[config.mk]
export PLATFORM = asap7
export DESIGN_NAME = access_controller
export DESIGN_NICKNAME = d
export VERILOG_FILES = /design/src/rtl/access_pkg.sv /design/src/rtl/access_controller_hold_timer.sv /design/src/rtl/access_controller.sv
export SDC_FILE = /design/constraint.sdc
export NUM_CORES = 1
export LEC_CHECK = 0
export BUFFER_PORTS_ARGS = -buffer_cell BUFx2_ASAP7_75t_R
export CORE_UTILIZATION = 54
export CORNER = TC
export DETAILED_ROUTE_END_ITERATION = 8
export PLACE_DENSITY = 0.78
export SYNTH_ARGS = -nofsm -noshare
export SYNTH_HDL_FRONTEND = slang
export SYNTH_HIERARCHICAL = 1
export SYNTH_MINIMUM_KEEP_SIZE = 0
export SYNTH_SLANG_ARGS = --single-unit
[constraint.sdc]
# times in ps, capacitances in fF
create_clock -name clk2 -period 330 [get_ports clk2]
set_input_delay 33 -clock clk2 [delete_from_list [all_inputs] [get_ports clk2]]
set_output_delay 33 -clock clk2 [all_outputs]
set_load 2 [all_outputs]
[src/rtl/access_pkg.sv]
// Shared types and widths for the access-code controller.
package access_pkg;

   localparam int DIGIT_W = 4;
   localparam int CODE_W  = 12;

   typedef enum logic [2:0] {
      IDLE    = 3'd0,
      ENTRY   = 3'd1,
      CHECK   = 3'd2,
      GRANT   = 3'd3,
      DENY    = 3'd4,
      LOCKOUT = 3'd5
   } acc_state_t;

endpackage

[src/rtl/access_controller_hold_timer.sv]
// Loadable down-counter; done is high while the count sits at zero.
module hold_timer #(
   parameter int W = 8
) (
   input  logic         clk2,
   input  logic         reset,
   input  logic         load,
   input  logic [W-1:0] load_val,
   output logic         done
);

   logic [W-1:0] cnt;

   always_ff @(posedge clk2 or posedge reset) begin
      if (reset)
         cnt <= '0;
      else if (load)
         cnt <= load_val;
      else if (cnt != '0)
         cnt <= cnt - W'(1);
   end

   assign done = (cnt == '0);

endmodule

[src/rtl/access_controller.sv]
// Access-code entry sequencer: digit capture, table match,
// grant/deny/lockout indications and display-source select.
module access_controller
   import access_pkg::*;
#(
   parameter int NUM_CODES   = 4,
   parameter int ENTRY_TO    = 50,
   parameter int GRANT_HOLD  = 20,
   parameter int DENY_HOLD   = 20,
   parameter int MAX_FAILS   = 3,
   parameter int LOCK_CYCLES = 200,
   localparam int AW = (NUM_CODES > 1) ? $clog2(NUM_CODES) : 1
) (
   input  logic               clk2,
   input  logic               reset,
   input  logic               digit_valid,
   input  logic [DIGIT_W-1:0] digit,
   input  logic               enter,
   input  logic               cancel,
   input  logic               prog_we,
   input  logic [AW-1:0]      prog_addr,
   input  logic [CODE_W-1:0]  prog_code,
   input  logic               prog_clr,
   output logic [CODE_W-1:0]  code_buf,
   output logic [1:0]         entry_count,
   output logic               select,
   output logic               grant,
   output logic               deny,
   output logic               lockout,
   output logic               busy
);

   localparam int T01  = (ENTRY_TO > GRANT_HOLD) ? ENTRY_TO : GRANT_HOLD;
   localparam int T23  = (DENY_HOLD > LOCK_CYCLES) ? DENY_HOLD : LOCK_CYCLES;
   localparam int TMAX = (T01 > T23) ? T01 : T23;
   localparam int TW   = $clog2(TMAX + 1);
   localparam int FW   = $clog2(MAX_FAILS + 1);

   acc_state_t          state;
   logic [FW-1:0]       fail_cnt;
   logic [CODE_W-1:0]   tbl_code [NUM_CODES];
   logic [NUM_CODES-1:0] tbl_vld;
   logic                match;
   logic                at_max;
   logic                tmr_load;
   logic [TW-1:0]       tmr_val;
   logic                tmr_done;

   hold_timer #(.W(TW)) u_timer (
      .clk2     (clk2),
      .reset    (reset),
      .load     (tmr_load),
      .load_val (tmr_val),
      .done     (tmr_done)
   );

   always_ff @(posedge clk2 or posedge reset) begin
      if (reset) begin
         tbl_vld <= '0;
         for (int i = 0; i < NUM_CODES; i++)
            tbl_code[i] <= '0;
      end else if (prog_clr) begin
         tbl_vld <= '0;
      end else if (prog_we) begin
         tbl_vld[prog_addr]  <= 1'b1;
         tbl_code[prog_addr] <= prog_code;
      end
   end

   // Table registers update at the edge, so CHECK sees the old contents.
   always_comb begin
      match = 1'b0;
      for (int i = 0; i < NUM_CODES; i++)
         if (tbl_vld[i] && tbl_code[i] == code_buf)
            match = 1'b1;
      if (entry_count != 2'd3)
         match = 1'b0;
   end

   assign at_max = (fail_cnt == FW'(MAX_FAILS));

   always_comb begin
      tmr_load = 1'b0;
      tmr_val  = '0;
      unique case (state)
         IDLE: begin
            tmr_load = digit_valid;
            tmr_val  = TW'(ENTRY_TO - 1);
         end
         ENTRY: begin
            tmr_load = digit_valid && !enter && !cancel;
            tmr_val  = TW'(ENTRY_TO - 1);
         end
         CHECK: begin
            tmr_load = 1'b1;
            tmr_val  = match ? TW'(GRANT_HOLD - 1)
                             : TW'(DENY_HOLD - 1);
         end
         DENY: begin
            tmr_load = tmr_done && at_max;
            tmr_val  = TW'(LOCK_CYCLES - 1);
         end
         default: ;
      endcase
   end

   always_ff @(posedge clk2 or posedge reset) begin
      if (reset) begin
         state       <= IDLE;
         code_buf    <= '0;
         entry_count <= '0;
         select      <= 1'b1;
         grant       <= 1'b0;
         deny        <= 1'b0;
         lockout     <= 1'b0;
         busy        <= 1'b0;
         fail_cnt    <= '0;
      end else begin
         unique case (state)
            IDLE: begin
               if (digit_valid) begin
                  state       <= ENTRY;
                  code_buf    <= {8'h0, digit};
                  entry_count <= 2'd1;
                  select      <= 1'b0;
                  busy        <= 1'b1;
               end
            end
            ENTRY: begin
               if (cancel || (!enter && !digit_valid && tmr_done)) begin
                  state       <= IDLE;
                  code_buf    <= '0;
                  entry_count <= '0;
                  select      <= 1'b1;
                  busy        <= 1'b0;
               end else if (enter) begin
                  state <= CHECK;
               end else if (digit_valid && entry_count != 2'd3) begin
                  code_buf    <= {code_buf[7:0], digit};
                  entry_count <= entry_count + 2'd1;
               end
            end
            CHECK: begin
               if (match) begin
                  state    <= GRANT;
                  grant    <= 1'b1;
                  fail_cnt <= '0;
               end else begin
                  state    <= DENY;
                  deny     <= 1'b1;
                  fail_cnt <= fail_cnt + FW'(1);
               end
            end
            GRANT: begin
               if (tmr_done) begin
                  state       <= IDLE;
                  grant       <= 1'b0;
                  code_buf    <= '0;
                  entry_count <= '0;
                  select      <= 1'b1;
                  busy        <= 1'b0;
               end
            end
            DENY: begin
               if (tmr_done) begin
                  deny   <= 1'b0;
                  select <= 1'b1;
                  if (at_max) begin
                     state   <= LOCKOUT;
                     lockout <= 1'b1;
                  end else begin
                     state       <= IDLE;
                     code_buf    <= '0;
                     entry_count <= '0;
                     busy        <= 1'b0;
                  end
               end
            end
            LOCKOUT: begin
               if (tmr_done) begin
                  state       <= IDLE;
                  lockout     <= 1'b0;
                  fail_cnt    <= '0;
                  code_buf    <= '0;
                  entry_count <= '0;
                  busy        <= 1'b0;
               end
            end
            default: state <= IDLE;
         endcase
      end
   end

endmodule
==> run_results.csv, run 1 <==
group,metric,value,unit
sta,final_hold_viol_count,0,
route,viasPerCell,6.70,
floorplanning,dieArea,177,µm²
floorplanning,std_cell_rows,41,
cts,clock_path_buffers,2,
grt,grt_pass1_vias,4238,
cts,cts_buffers,9,
sta,rsz0062_at_grt,"no",
setup_path,crit_chain,"INVx1, OA21x2, OA21x2, AO21x1, INVx1, AND5x1, AO221x2",
logic_synthesis,synth_cells,443,
min_path,hold_end,"tbl_vld[3]",
setup_path,path_class,"register to register",
route,drt_wl_total,1300,µm
floorplanning,core_region_area,124,µm²
setup_path,startpoint_type,"register",
floorplanning,start_util,0.556,
final_layout,n_antenna_cell,0,
placement,dp_hpwl,937,µm
setup_path,arrival,367,ps
final_layout,area_growth,16.9,%
sta,worst_pin_slew,159,ps
cts,cts_htree_levels,3,
logic_synthesis,synth_warnings,33,
min_path,whs_path_depth,3,
setup_path,crit_fanout,9,
floorplanning,num_io_pins,44,
route,vias,4520,
grt,grtUsageTotal,0.0929,
grt,overflow,0,
sta,relSlewSlack,0.503,
setup_path,critPathCaptureType,"register",
logic_synthesis,ys_top_cells_by_area,"DFFASRHQNx1 46%, XNOR2x2 11%, OA21x2 8.3%, NAND2x1 7.1%, AO21x1 2.3%",
placement,place_congestion,0.545,
final_layout,final_cells,675,
pwr,power.density,14900,nW/µm²
final_layout,fin_area,80.8,µm²
sta,final_max_slew_viol_count,0,
cts,cts_sinks,84,
route,ant_nets,0,
route,m3_length,673,µm
setup_path,reg2reg_depth,7,
cts,tritoncts,"built",
route,routedWlPerCell,1.93,µm
min_path,hold_class,"primary input to register",
sta,max_clock_freq,3.12,GHz
logic_synthesis,synth_cell_types,41,
placement,placedCellCount,639,
logic_synthesis,avgSynthCellArea,0.156,µm²
sta,skew,4.31,ps
flow_run,drv_cap,0,
setup_path,critPathSlowestCell,"DFFASRHQNx1",
pwr,p_leak,0.0547,µW
setup_path,timing.rr.start,"state[1]",
pwr,irDropWorstVdd,10.3,mV
min_path,hp-start,"prog_clr",
pwr,power.total,1200,µW
logic_synthesis,yosysTopAreaCell,"DFFASRHQNx1",
logic_synthesis,synth_top_area_share,0.461,
sta,min_period,320,ps
route,drtIter0Drc,103,
sta,setup_slack,9.64,ps
route,dr_wl_m4,117,µm
cts,path_clk_slew,24,ps
sta,holdWs,4.47,ps
placement,placed_area,77.4,µm²
logic_synthesis,synth-seq-cells,84,
final_layout,drive_gt1_frac,0.396,
route,wl_m2,465,µm
sta,post-route-period-util,0.971,
route,drt-pass1-iter-count,4,
sta,setup_viol,0,
grt,grt_max_degree,77,
final_layout,fill_cells,628,
setup_path,crit-reg2reg-capture,"u_timer/cnt[6]",
setup_path,required,376,ps
final_layout,fin_nets,613,
run_status,status,"completed",
floorplanning,die_w,13.3,µm
setup_path,ff2ff_setup_slack,10,ps
cts,worstSkewPairLatency,65,ps
final_layout,layout_common_cells,"84 x DFFASRHQNx1, 84 x TIEHIx1, 65 x BUFx2",
floorplanning,chipHeight,13.3,µm
cts,cts_root_buf,"BUFx4",
route,drc,0,
grt,grt_pass1_wl,2090,µm
placement,pre_cts_slack,11.2,ps
placement,io_buffers,43,
logic_synthesis,synth_area,69.1,µm²
setup_path,slowest_delay,92,ps
logic_synthesis,yosysSeqAreaShare,0.461,
## flip-flops by register name, summed over array words and instances (netlist names)
name	cells
busy	1
code_buf	12
deny	1
entry_count	2
fail_cnt	2
grant	1
lockout	1
select	1
state	3
tbl_code	48
tbl_vld	4
u_timer/cnt	8
## repair_timing
action / 4_1_cts / 5_1_grt
setup buffers: 0 / 1
setup endpoints to repair: 0 / 3
endpoints found under the hold margin: 64 / 0
hold buffers: 19 / 0
gates resized for setup: 0 / 0
## critical path: cells and delay by family, from the launching register on
| family | cells | cell delay [ps] |
|---|---|---|
| AO/OA/AOI/OAI | 4 | 109 |
| flip-flops | 1 | 92 |
| buffers and inverters | 2 | 58 |
| AND/OR/NAND/NOR | 1 | 42 |
## per-layer routing
metal  GRT usage  vias up  share of wire
M4        0.0188       36          0.090
M3         0.187      249           0.52
M5        0.0357        0          0.033
M1             -     1680              -
M7             0        -              0
M6             0        0              0
M2         0.216     2555           0.36
## area by class of cell
| type | count | area [µm²] | area share |
|---|---|---|---|
| clock buffers | 16 | 1.87 | 0.0231 |
| tie cells | 85 | 3.72 | 0.0460 |
| repair buffers | 86 | 6.74 | 0.0834 |
| inverters | 38 | 1.76 | 0.0218 |
| well taps | 82 | 2.39 | 0.0296 |
| flip-flops and latches | 84 | 31.8 | 0.394 |
| multi-input cells | 284 | 32.5 | 0.402 |
## synthesized netlist by cell type, drive strengths merged
library cell / n
DFFASRHQN: 84
NAND2: 57
OA21: 56
XNOR2: 46
INV: 38
BUF: 34
AO21: 18
AND3: 17
AND4: 13
OR3: 9
OAI22: 8
AND2: 7
AO22: 7
AOI21: 6
NOR2: 6
AO31: 4
AOI22: 4
OAI21: 4
XOR2: 4
OA211: 3
OR2: 3
AND5: 2
AO221: 2
AOI211: 2
OR4: 2
TIEHI: 2
AO32: 1
NOR3: 1
OA222: 1
OA22: 1
TIELO: 1
## cells by family (layout without fill, tap and decap cells)
| kind of cell | Yosys count | after routing | synth area share |
|---|---|---|---|
| AO/OA/AOI/OAI | 117 | 117 | 0.195 |
| XOR/XNOR | 50 | 50 | 0.116 |
| buffers and inverters | 72 | 140 | 0.0680 |
| flip-flops | 84 | 84 | 0.461 |
| other | 3 | 85 | 0.00190 |
| AND/OR/NAND/NOR | 117 | 117 | 0.158 |
## through the flow
| step | util | TNS, ps |
|---|---|---|
| 4_1_cts | 0.649 | 0 |
| 3_3_place_gp | 0.623 | 0 |
| 2_1_floorplan | - | -108 |
| 3_5_place_dp | 0.623 | 0 |
| 5_1_grt | 0.650 | 0 |
| 6_report | 0.650 | 0 |
## worst max-delay path by stage
stage,depth (start not counted),start,slack [ps],to
6_report,7,state[1],10,u_timer/cnt[6]
2_1_floorplan,11,u_timer/cnt[0],-28,entry_count[1]
3_5_place_dp,8,u_timer/cnt[6],11,entry_count[0]
4_1_cts,8,u_timer/cnt[6],10,entry_count[0]
5_1_grt,7,state[1],2,u_timer/cnt[3]
3_3_place_gp,8,u_timer/cnt[6],16,entry_count[0]
## where the power goes
| part | internal, µW | switching, µW |
|---|---|---|
| combinational | 313 | 263 |
| sequential | 359 | 70.9 |
| clock | 101 | 96.9 |
| total | 773 | 431 |
(Power assumes the default switching activity.)
==> inputs of run 2 (changes only) <==
--- a/config.mk
+++ b/config.mk
@@ -6,10 +6,13 @@
 export NUM_CORES = 1
 export LEC_CHECK = 0
 export BUFFER_PORTS_ARGS = -buffer_cell BUFx2_ASAP7_75t_R
-export CORE_UTILIZATION = 54
+export CAP_MARGIN = 25
+export CORE_MARGIN = 2.5
+export CORE_UTILIZATION = 56
 export CORNER = TC
+export CTS_BUF_LIST = BUFx4_ASAP7_75t_R BUFx8_ASAP7_75t_R
 export DETAILED_ROUTE_END_ITERATION = 8
-export PLACE_DENSITY = 0.78
+export PLACE_DENSITY = 0.8
 export SYNTH_ARGS = -nofsm -noshare
 export SYNTH_HDL_FRONTEND = slang
 export SYNTH_HIERARCHICAL = 1
==> run 2 against run 1 <==
Effect of this change:
- worst hold slack improved by 1.1 ps
- routed wire length grew 6.8%
- via count increased by 2.5%
- global-route usage shrank 2.9 points
- sequential cell count unchanged
- sequential power hardly changed
- largest cell class unchanged
==> run_results.csv, run 2 (synthesis results as in run 1) <==
group,metric,value,unit
route,viasPerCell,6.87,
floorplanning,core_region_area,119,µm²
placement,placed_area,77.5,µm²
floorplanning,start_util,0.581,
floorplanning,chipHeight,16.1,µm
pwr,p_leak,0.0544,µW
route,drt-pass1-iter-count,4,
final_layout,largest_reg_flops,48,
placement,place_congestion,0.548,
cts,path_clk_slew,25,ps
pwr,p_clk_frac,0.145,
sta,relSlewSlack,0.565,
grt,grt_pass1_vias,4188,
route,drc,0,
sta,final_hold_viol_count,0,
pwr,power.total,1180,µW
final_layout,reg_top3,"tbl_code (48), code_buf (12), u_timer/cnt (8)",
setup_path,critPathCaptureType,"register",
pwr,power.density,14700,nW/µm²
grt,overflow,0,
final_layout,final_cells,674,
pwr,swShare,0.366,
setup_path,required,376,ps
flow_run,drv_cap,0,
cts,cts_root_buf,"BUFx4",
setup_path,ff2ff_setup_slack,7,ps
sta,worst_pin_slew,139,ps
floorplanning,dieArea,259,µm²
route,dr_wl_m4,143,µm
floorplanning,std_cell_rows,40,
route,drt_wl_total,1390,µm
route,wl_m2,486,µm
sta,setup_slack,7.21,ps
setup_path,startpoint_type,"register",
sta,max_clock_freq,3.10,GHz
grt,grtUsageTotal,0.0638,
min_path,hp-start,"prog_clr",
setup_path,arrival,369,ps
route,drtIter0Drc,168,
final_layout,area_growth,16.6,%
final_layout,regMostFlops,"tbl_code",
setup_path,crit-reg2reg-capture,"code_buf[0]",
cts,cts_buffers,9,
final_layout,drive_gt1_frac,0.397,
route,ant_nets,0,
sta,skew,4.41,ps
route,routedWlPerCell,2.06,µm
cts,cts_sinks,84,
final_layout,n_antenna_cell,0,
route,top_layer_used,"M5",
cts,worstSkewPairLatency,64,ps
final_layout,fin_area,80.6,µm²
min_path,hold_end,"tbl_vld[1]",
run_status,status,"completed",
setup_path,reg2reg_depth,8,
setup_path,timing.rr.start,"u_timer/cnt[5]",
placement,io_buffers,43,
route,vias,4631,
pwr,power_frac_comb,0.489,
pwr,p_int,751,µW
final_layout,layout_common_cells,"84 x DFFASRHQNx1, 84 x TIEHIx1, 62 x BUFx2",
grt,grt_max_degree,31,
placement,placedCellCount,639,
pwr,seqPwrFrac,0.365,
sta,rsz0062_at_grt,"no",
grt,grt_pass1_wl,2190,µm
setup_path,crit_fanout,9,
placement,pre_cts_slack,11.2,ps
cts,cts_resized,0,
min_path,whs_path_depth,3,
sta,setup_viol,0,
placement,dp_hpwl,1040,µm
setup_path,path_class,"register to register",
floorplanning,num_io_pins,44,
pwr,irDropWorstVdd,9.45,mV
cts,cts_htree_levels,3,
cts,tritoncts,"built",
sta,min_period,323,ps
pwr,switchingPower,433,µW
min_path,hold_class,"primary input to register",
sta,holdWs,5.54,ps
sta,final_max_slew_viol_count,0,
route,m3_length,708,µm
final_layout,fin_nets,616,
floorplanning,die_w,16.1,µm
sta,post-route-period-util,0.978,
cts,clock_path_buffers,2,
==> run 2: cell count changes in the layout (fill, tap and decap cells not counted), sizes merged <==
cell / previous run / this run
BUF: 102 / 101
INV: 38 / 40
==> run 2: final cells by class <==
| cell class | count | area (µm²) |
|---|---|---|
| clock inverters | 2 | 0.131 |
| flip-flops and latches | 84 | 31.8 |
| repair buffers | 89 | 6.94 |
| fillers | 596 | 38.4 |
| multi-input cells | 284 | 32.5 |
| clock buffers | 12 | 1.37 |
| tie cells | 85 | 3.72 |
| inverters | 38 | 1.76 |
| well taps | 80 | 2.33 |
==> run 2: what timing repair did <==
action                                  CTS  global route
setup buffers                             0             2
endpoints found under the setup margin    0             2
hold buffers                             17             2
endpoints found under the hold margin    64             2
==> run 2: critical path, stage by stage (launching register included) <==
cell and delay (ps):
DFFASRHQNx1 63, AND4x1 41, AND2x4 32, INVx4 12, OR3x1 35, NAND2x2 24
OA211x2 47, AND3x1 30, AO21x1 16
==> run 2: power by group through the flow <==
| stage | sequential (µW) | clock [µW] | combinational (µW) |
|---|---|---|---|
| after floorplan | 427 | 0 | 506 |
| after global placement | 438 | 0 | 558 |
| after detailed placement | 440 | 0 | 565 |
| after CTS | 433 | 172 | 571 |
| after global routing | 438 | 182 | 601 |
| final | 432 | 172 | 579 |
==> run 2: worst max path at each step <==
stage	start	endpoint	slack, ps	depth (start not counted)
CTS	u_timer/cnt[5]	code_buf[0]	11	8
detailed placement	u_timer/cnt[5]	entry_count[0]	11	8
floorplan	u_timer/cnt[0]	entry_count[1]	-28	11
finish	u_timer/cnt[5]	code_buf[0]	7	8
global route	u_timer/cnt[1]	entry_count[0]	0.6	8
global placement	u_timer/cnt[3]	entry_count[0]	17	8
==> run 2: through the flow <==
step                utilization  setup TNS (ps)
floorplan                     -            -108
global placement          0.651               0
detailed placement        0.651               0
CTS                       0.675               0
global route              0.677               0
finish                    0.677               0
==> run 2: metal layers <==
metal / vias to the layer above / global-route usage
M5: 0 / 0.0195
M7: - / 0
M4: 38 / 0.0147
M3: 327 / 0.133
M1: 1684 / -
M6: 0 / 0
M2: 2582 / 0.142
==> inputs of run 3 (changes only) <==
--- a/config.mk
+++ b/config.mk
@@ -8,11 +8,12 @@
 export BUFFER_PORTS_ARGS = -buffer_cell BUFx2_ASAP7_75t_R
 export CAP_MARGIN = 25
 export CORE_MARGIN = 2.5
-export CORE_UTILIZATION = 56
+export CORE_UTILIZATION = 50
 export CORNER = TC
 export CTS_BUF_LIST = BUFx4_ASAP7_75t_R BUFx8_ASAP7_75t_R
+export CTS_CLUSTER_DIAMETER = 10
 export DETAILED_ROUTE_END_ITERATION = 8
-export PLACE_DENSITY = 0.8
+export PLACE_DENSITY = 0.71
 export SYNTH_ARGS = -nofsm -noshare
 export SYNTH_HDL_FRONTEND = slang
 export SYNTH_HIERARCHICAL = 1
==> run 3 against run 2 <==
Effect of this change:
- clock power rose by 2%
- sequential share of layout area fell by 0.31 points
- routed wire length shrank 0.50%
- first-iteration DRC count is 25% lower
- power rose by 1.0%
- clock skew up 2.1 ps
- global-route usage is 0.39 points lower
- die area grew 8.2%
- setup slack gained 4.4 ps
- sequential cell count did not move
- largest power group unchanged
==> run_results.csv, run 3 (synthesis results as in run 1) <==
group,metric,value,unit
grt,overflow,0,
pwr,irDropWorstVdd,3.65,mV
route,drt_wl_total,1380,µm
route,routedWlPerCell,2.02,µm
run_status,status,"completed",
cts,cts_root_buf,"BUFx4",
final_layout,layout_common_cells,"84 x DFFASRHQNx1, 84 x TIEHIx1, 63 x BUFx2",
placement,io_buffers,43,
route,vias,4541,
floorplanning,std_cell_rows,42,
sta,worst_pin_slew,143,ps
setup_path,critPathCaptureType,"register",
setup_path,required,381,ps
sta,final_hold_viol_count,0,
cts,cts_htree_levels,3,
cts,tritoncts,"built",
sta,post-route-period-util,0.965,
grt,grt_max_degree,48,
final_layout,fin_util,0.614,
sta,max_clock_freq,3.14,GHz
cts,path_clk_slew,29,ps
min_path,whs_path_depth,3,
route,ant_nets,0,
flow_run,drv_cap,0,
final_layout,reg_top3,"tbl_code (48), code_buf (12), u_timer/cnt (8)",
sta,relSlewSlack,0.554,
cts,cts_sinks,84,
grt,grt_pass1_wl,2180,µm
route,drtIter0Drc,126,
setup_path,startpoint_type,"register",
setup_path,arrival,369,ps
sta,skew,6.49,ps
route,drc,0,
placement,place_congestion,0.545,
final_layout,area_growth,17.5,%
setup_path,path_common_cell,"AOI21x1",
floorplanning,num_io_pins,44,
floorplanning,die_w,16.8,µm
cts,worstSkewPairLatency,67,ps
placement,pre_cts_slack,1.17,ps
floorplanning,core_region_area,132,µm²
setup_path,crit_chain,"AND4x1, AND2x4, NOR3x1, AO31x2, AOI21x1, OA211x2, BUFx6f, INVx3, AOI21x1",
sta,setup_viol,0,
final_layout,final_cells,683,
grt,grt_pass1_vias,4144,
final_layout,n_antenna_cell,0,
sta,rsz0062_at_grt,"no",
pwr,power.density,14700,nW/µm²
final_layout,regMostFlops,"tbl_code",
floorplanning,dieArea,281,µm²
final_layout,largest_reg_flops,48,
sta,holdWs,7.93,ps
floorplanning,start_util,0.522,
route,viasPerCell,6.65,
cts,cts_buffers,9,
sta,final_max_slew_viol_count,0,
route,drt-pass1-iter-count,4,
final_layout,drive_gt1_frac,0.402,
floorplanning,chipHeight,16.8,µm
grt,grtUsageTotal,0.0599,
setup_path,path_class,"register to register",
sta,setup_slack,11.6,ps
cts,clock_path_buffers,2,
min_path,hold_class,"primary input to register",
pwr,p_leak,0.0551,µW
sta,min_period,318,ps
setup_path,slowest_delay,64,ps
setup_path,crit_fanout,9,
setup_path,critPathSlowestCell,"DFFASRHQNx1",
placement,placedCellCount,647,
final_layout,fin_nets,620,
setup_path,reg2reg_depth,9,
placement,dp_hpwl,1030,µm
## run 3: changes by cell type in the layout (fill, tap and decap cells not counted)
cell	change
BUFx2	+1
BUFx4	-1
BUFx3	+2
BUFx10	+1
INVx4	+1
INVx3	+1
## run 3: critical path, delay by kind of cell, from the launching register on
kind,cells,cell delay [ps]
buf+inv,2,42
compound gates,4,99
simple gates,3,92
flops,1,64
## run 3: layout make-up
type / instances / area [µm²]
Clock buffer: 11 / 1.27
Clock inverter: 4 / 0.292
Fill cell: 690 / 51.1
Inverter: 38 / 1.76
Multi-Input combinational cell: 284 / 32.5
Sequential cell: 84 / 31.8
Tap cell: 84 / 2.45
Tie cell: 85 / 3.72
Timing Repair Buffer: 93 / 7.39
## run 3: path summary, 6_finish.rpt
kind	to	start	slack (ps)
worst min register to register	tbl_vld[2]	tbl_vld[2]	58
worst max-delay path	entry_count[0]	u_timer/cnt[5]	12
worst min-delay path	tbl_code[29]	prog_code[5]	8
worst max register to register	entry_count[0]	u_timer/cnt[5]	12
max in group asynchronous	tbl_code[33]	reset	203
min in group asynchronous	u_timer/cnt[5]	reset	10
## run 3: routing by layer
layer | vias up | GRT usage | wire length, µm
M7 | - | 0 | 0
M2 | 2578 | 0.134 | 540
M6 | 0 | 0 | 0
M1 | 1693 | - | -
M3 | 233 | 0.121 | 692
M4 | 37 | 0.0174 | 113
M5 | 0 | 0.0180 | 35
## run 3: where the power goes
part | leakage [µW] | internal [µW] | switching, µW
Sequential | 0.0149 | 359 | 70.7
Combinational | 0.0384 | 325 | 265
Clock | 0.00186 | 74.0 | 102
Total | 0.0551 | 758 | 438
## run 3: per-stage QoR
step	power, µW	TNS (ps)	cell area [µm²]
after floorplan	933	-108	72.8
after global placement	1010	0	78.0
after detailed placement	1010	0	78.0
after CTS	1190	0	81.0
after global routing	1240	0	81.2
final	1200	0	81.2
## run 3: what timing repair did
item	CTS	global route
setup buffers	0	1
hold buffers	19	1
gates resized for setup	0	2
hold endpoints to repair	92	2
setup endpoints to repair	0	5
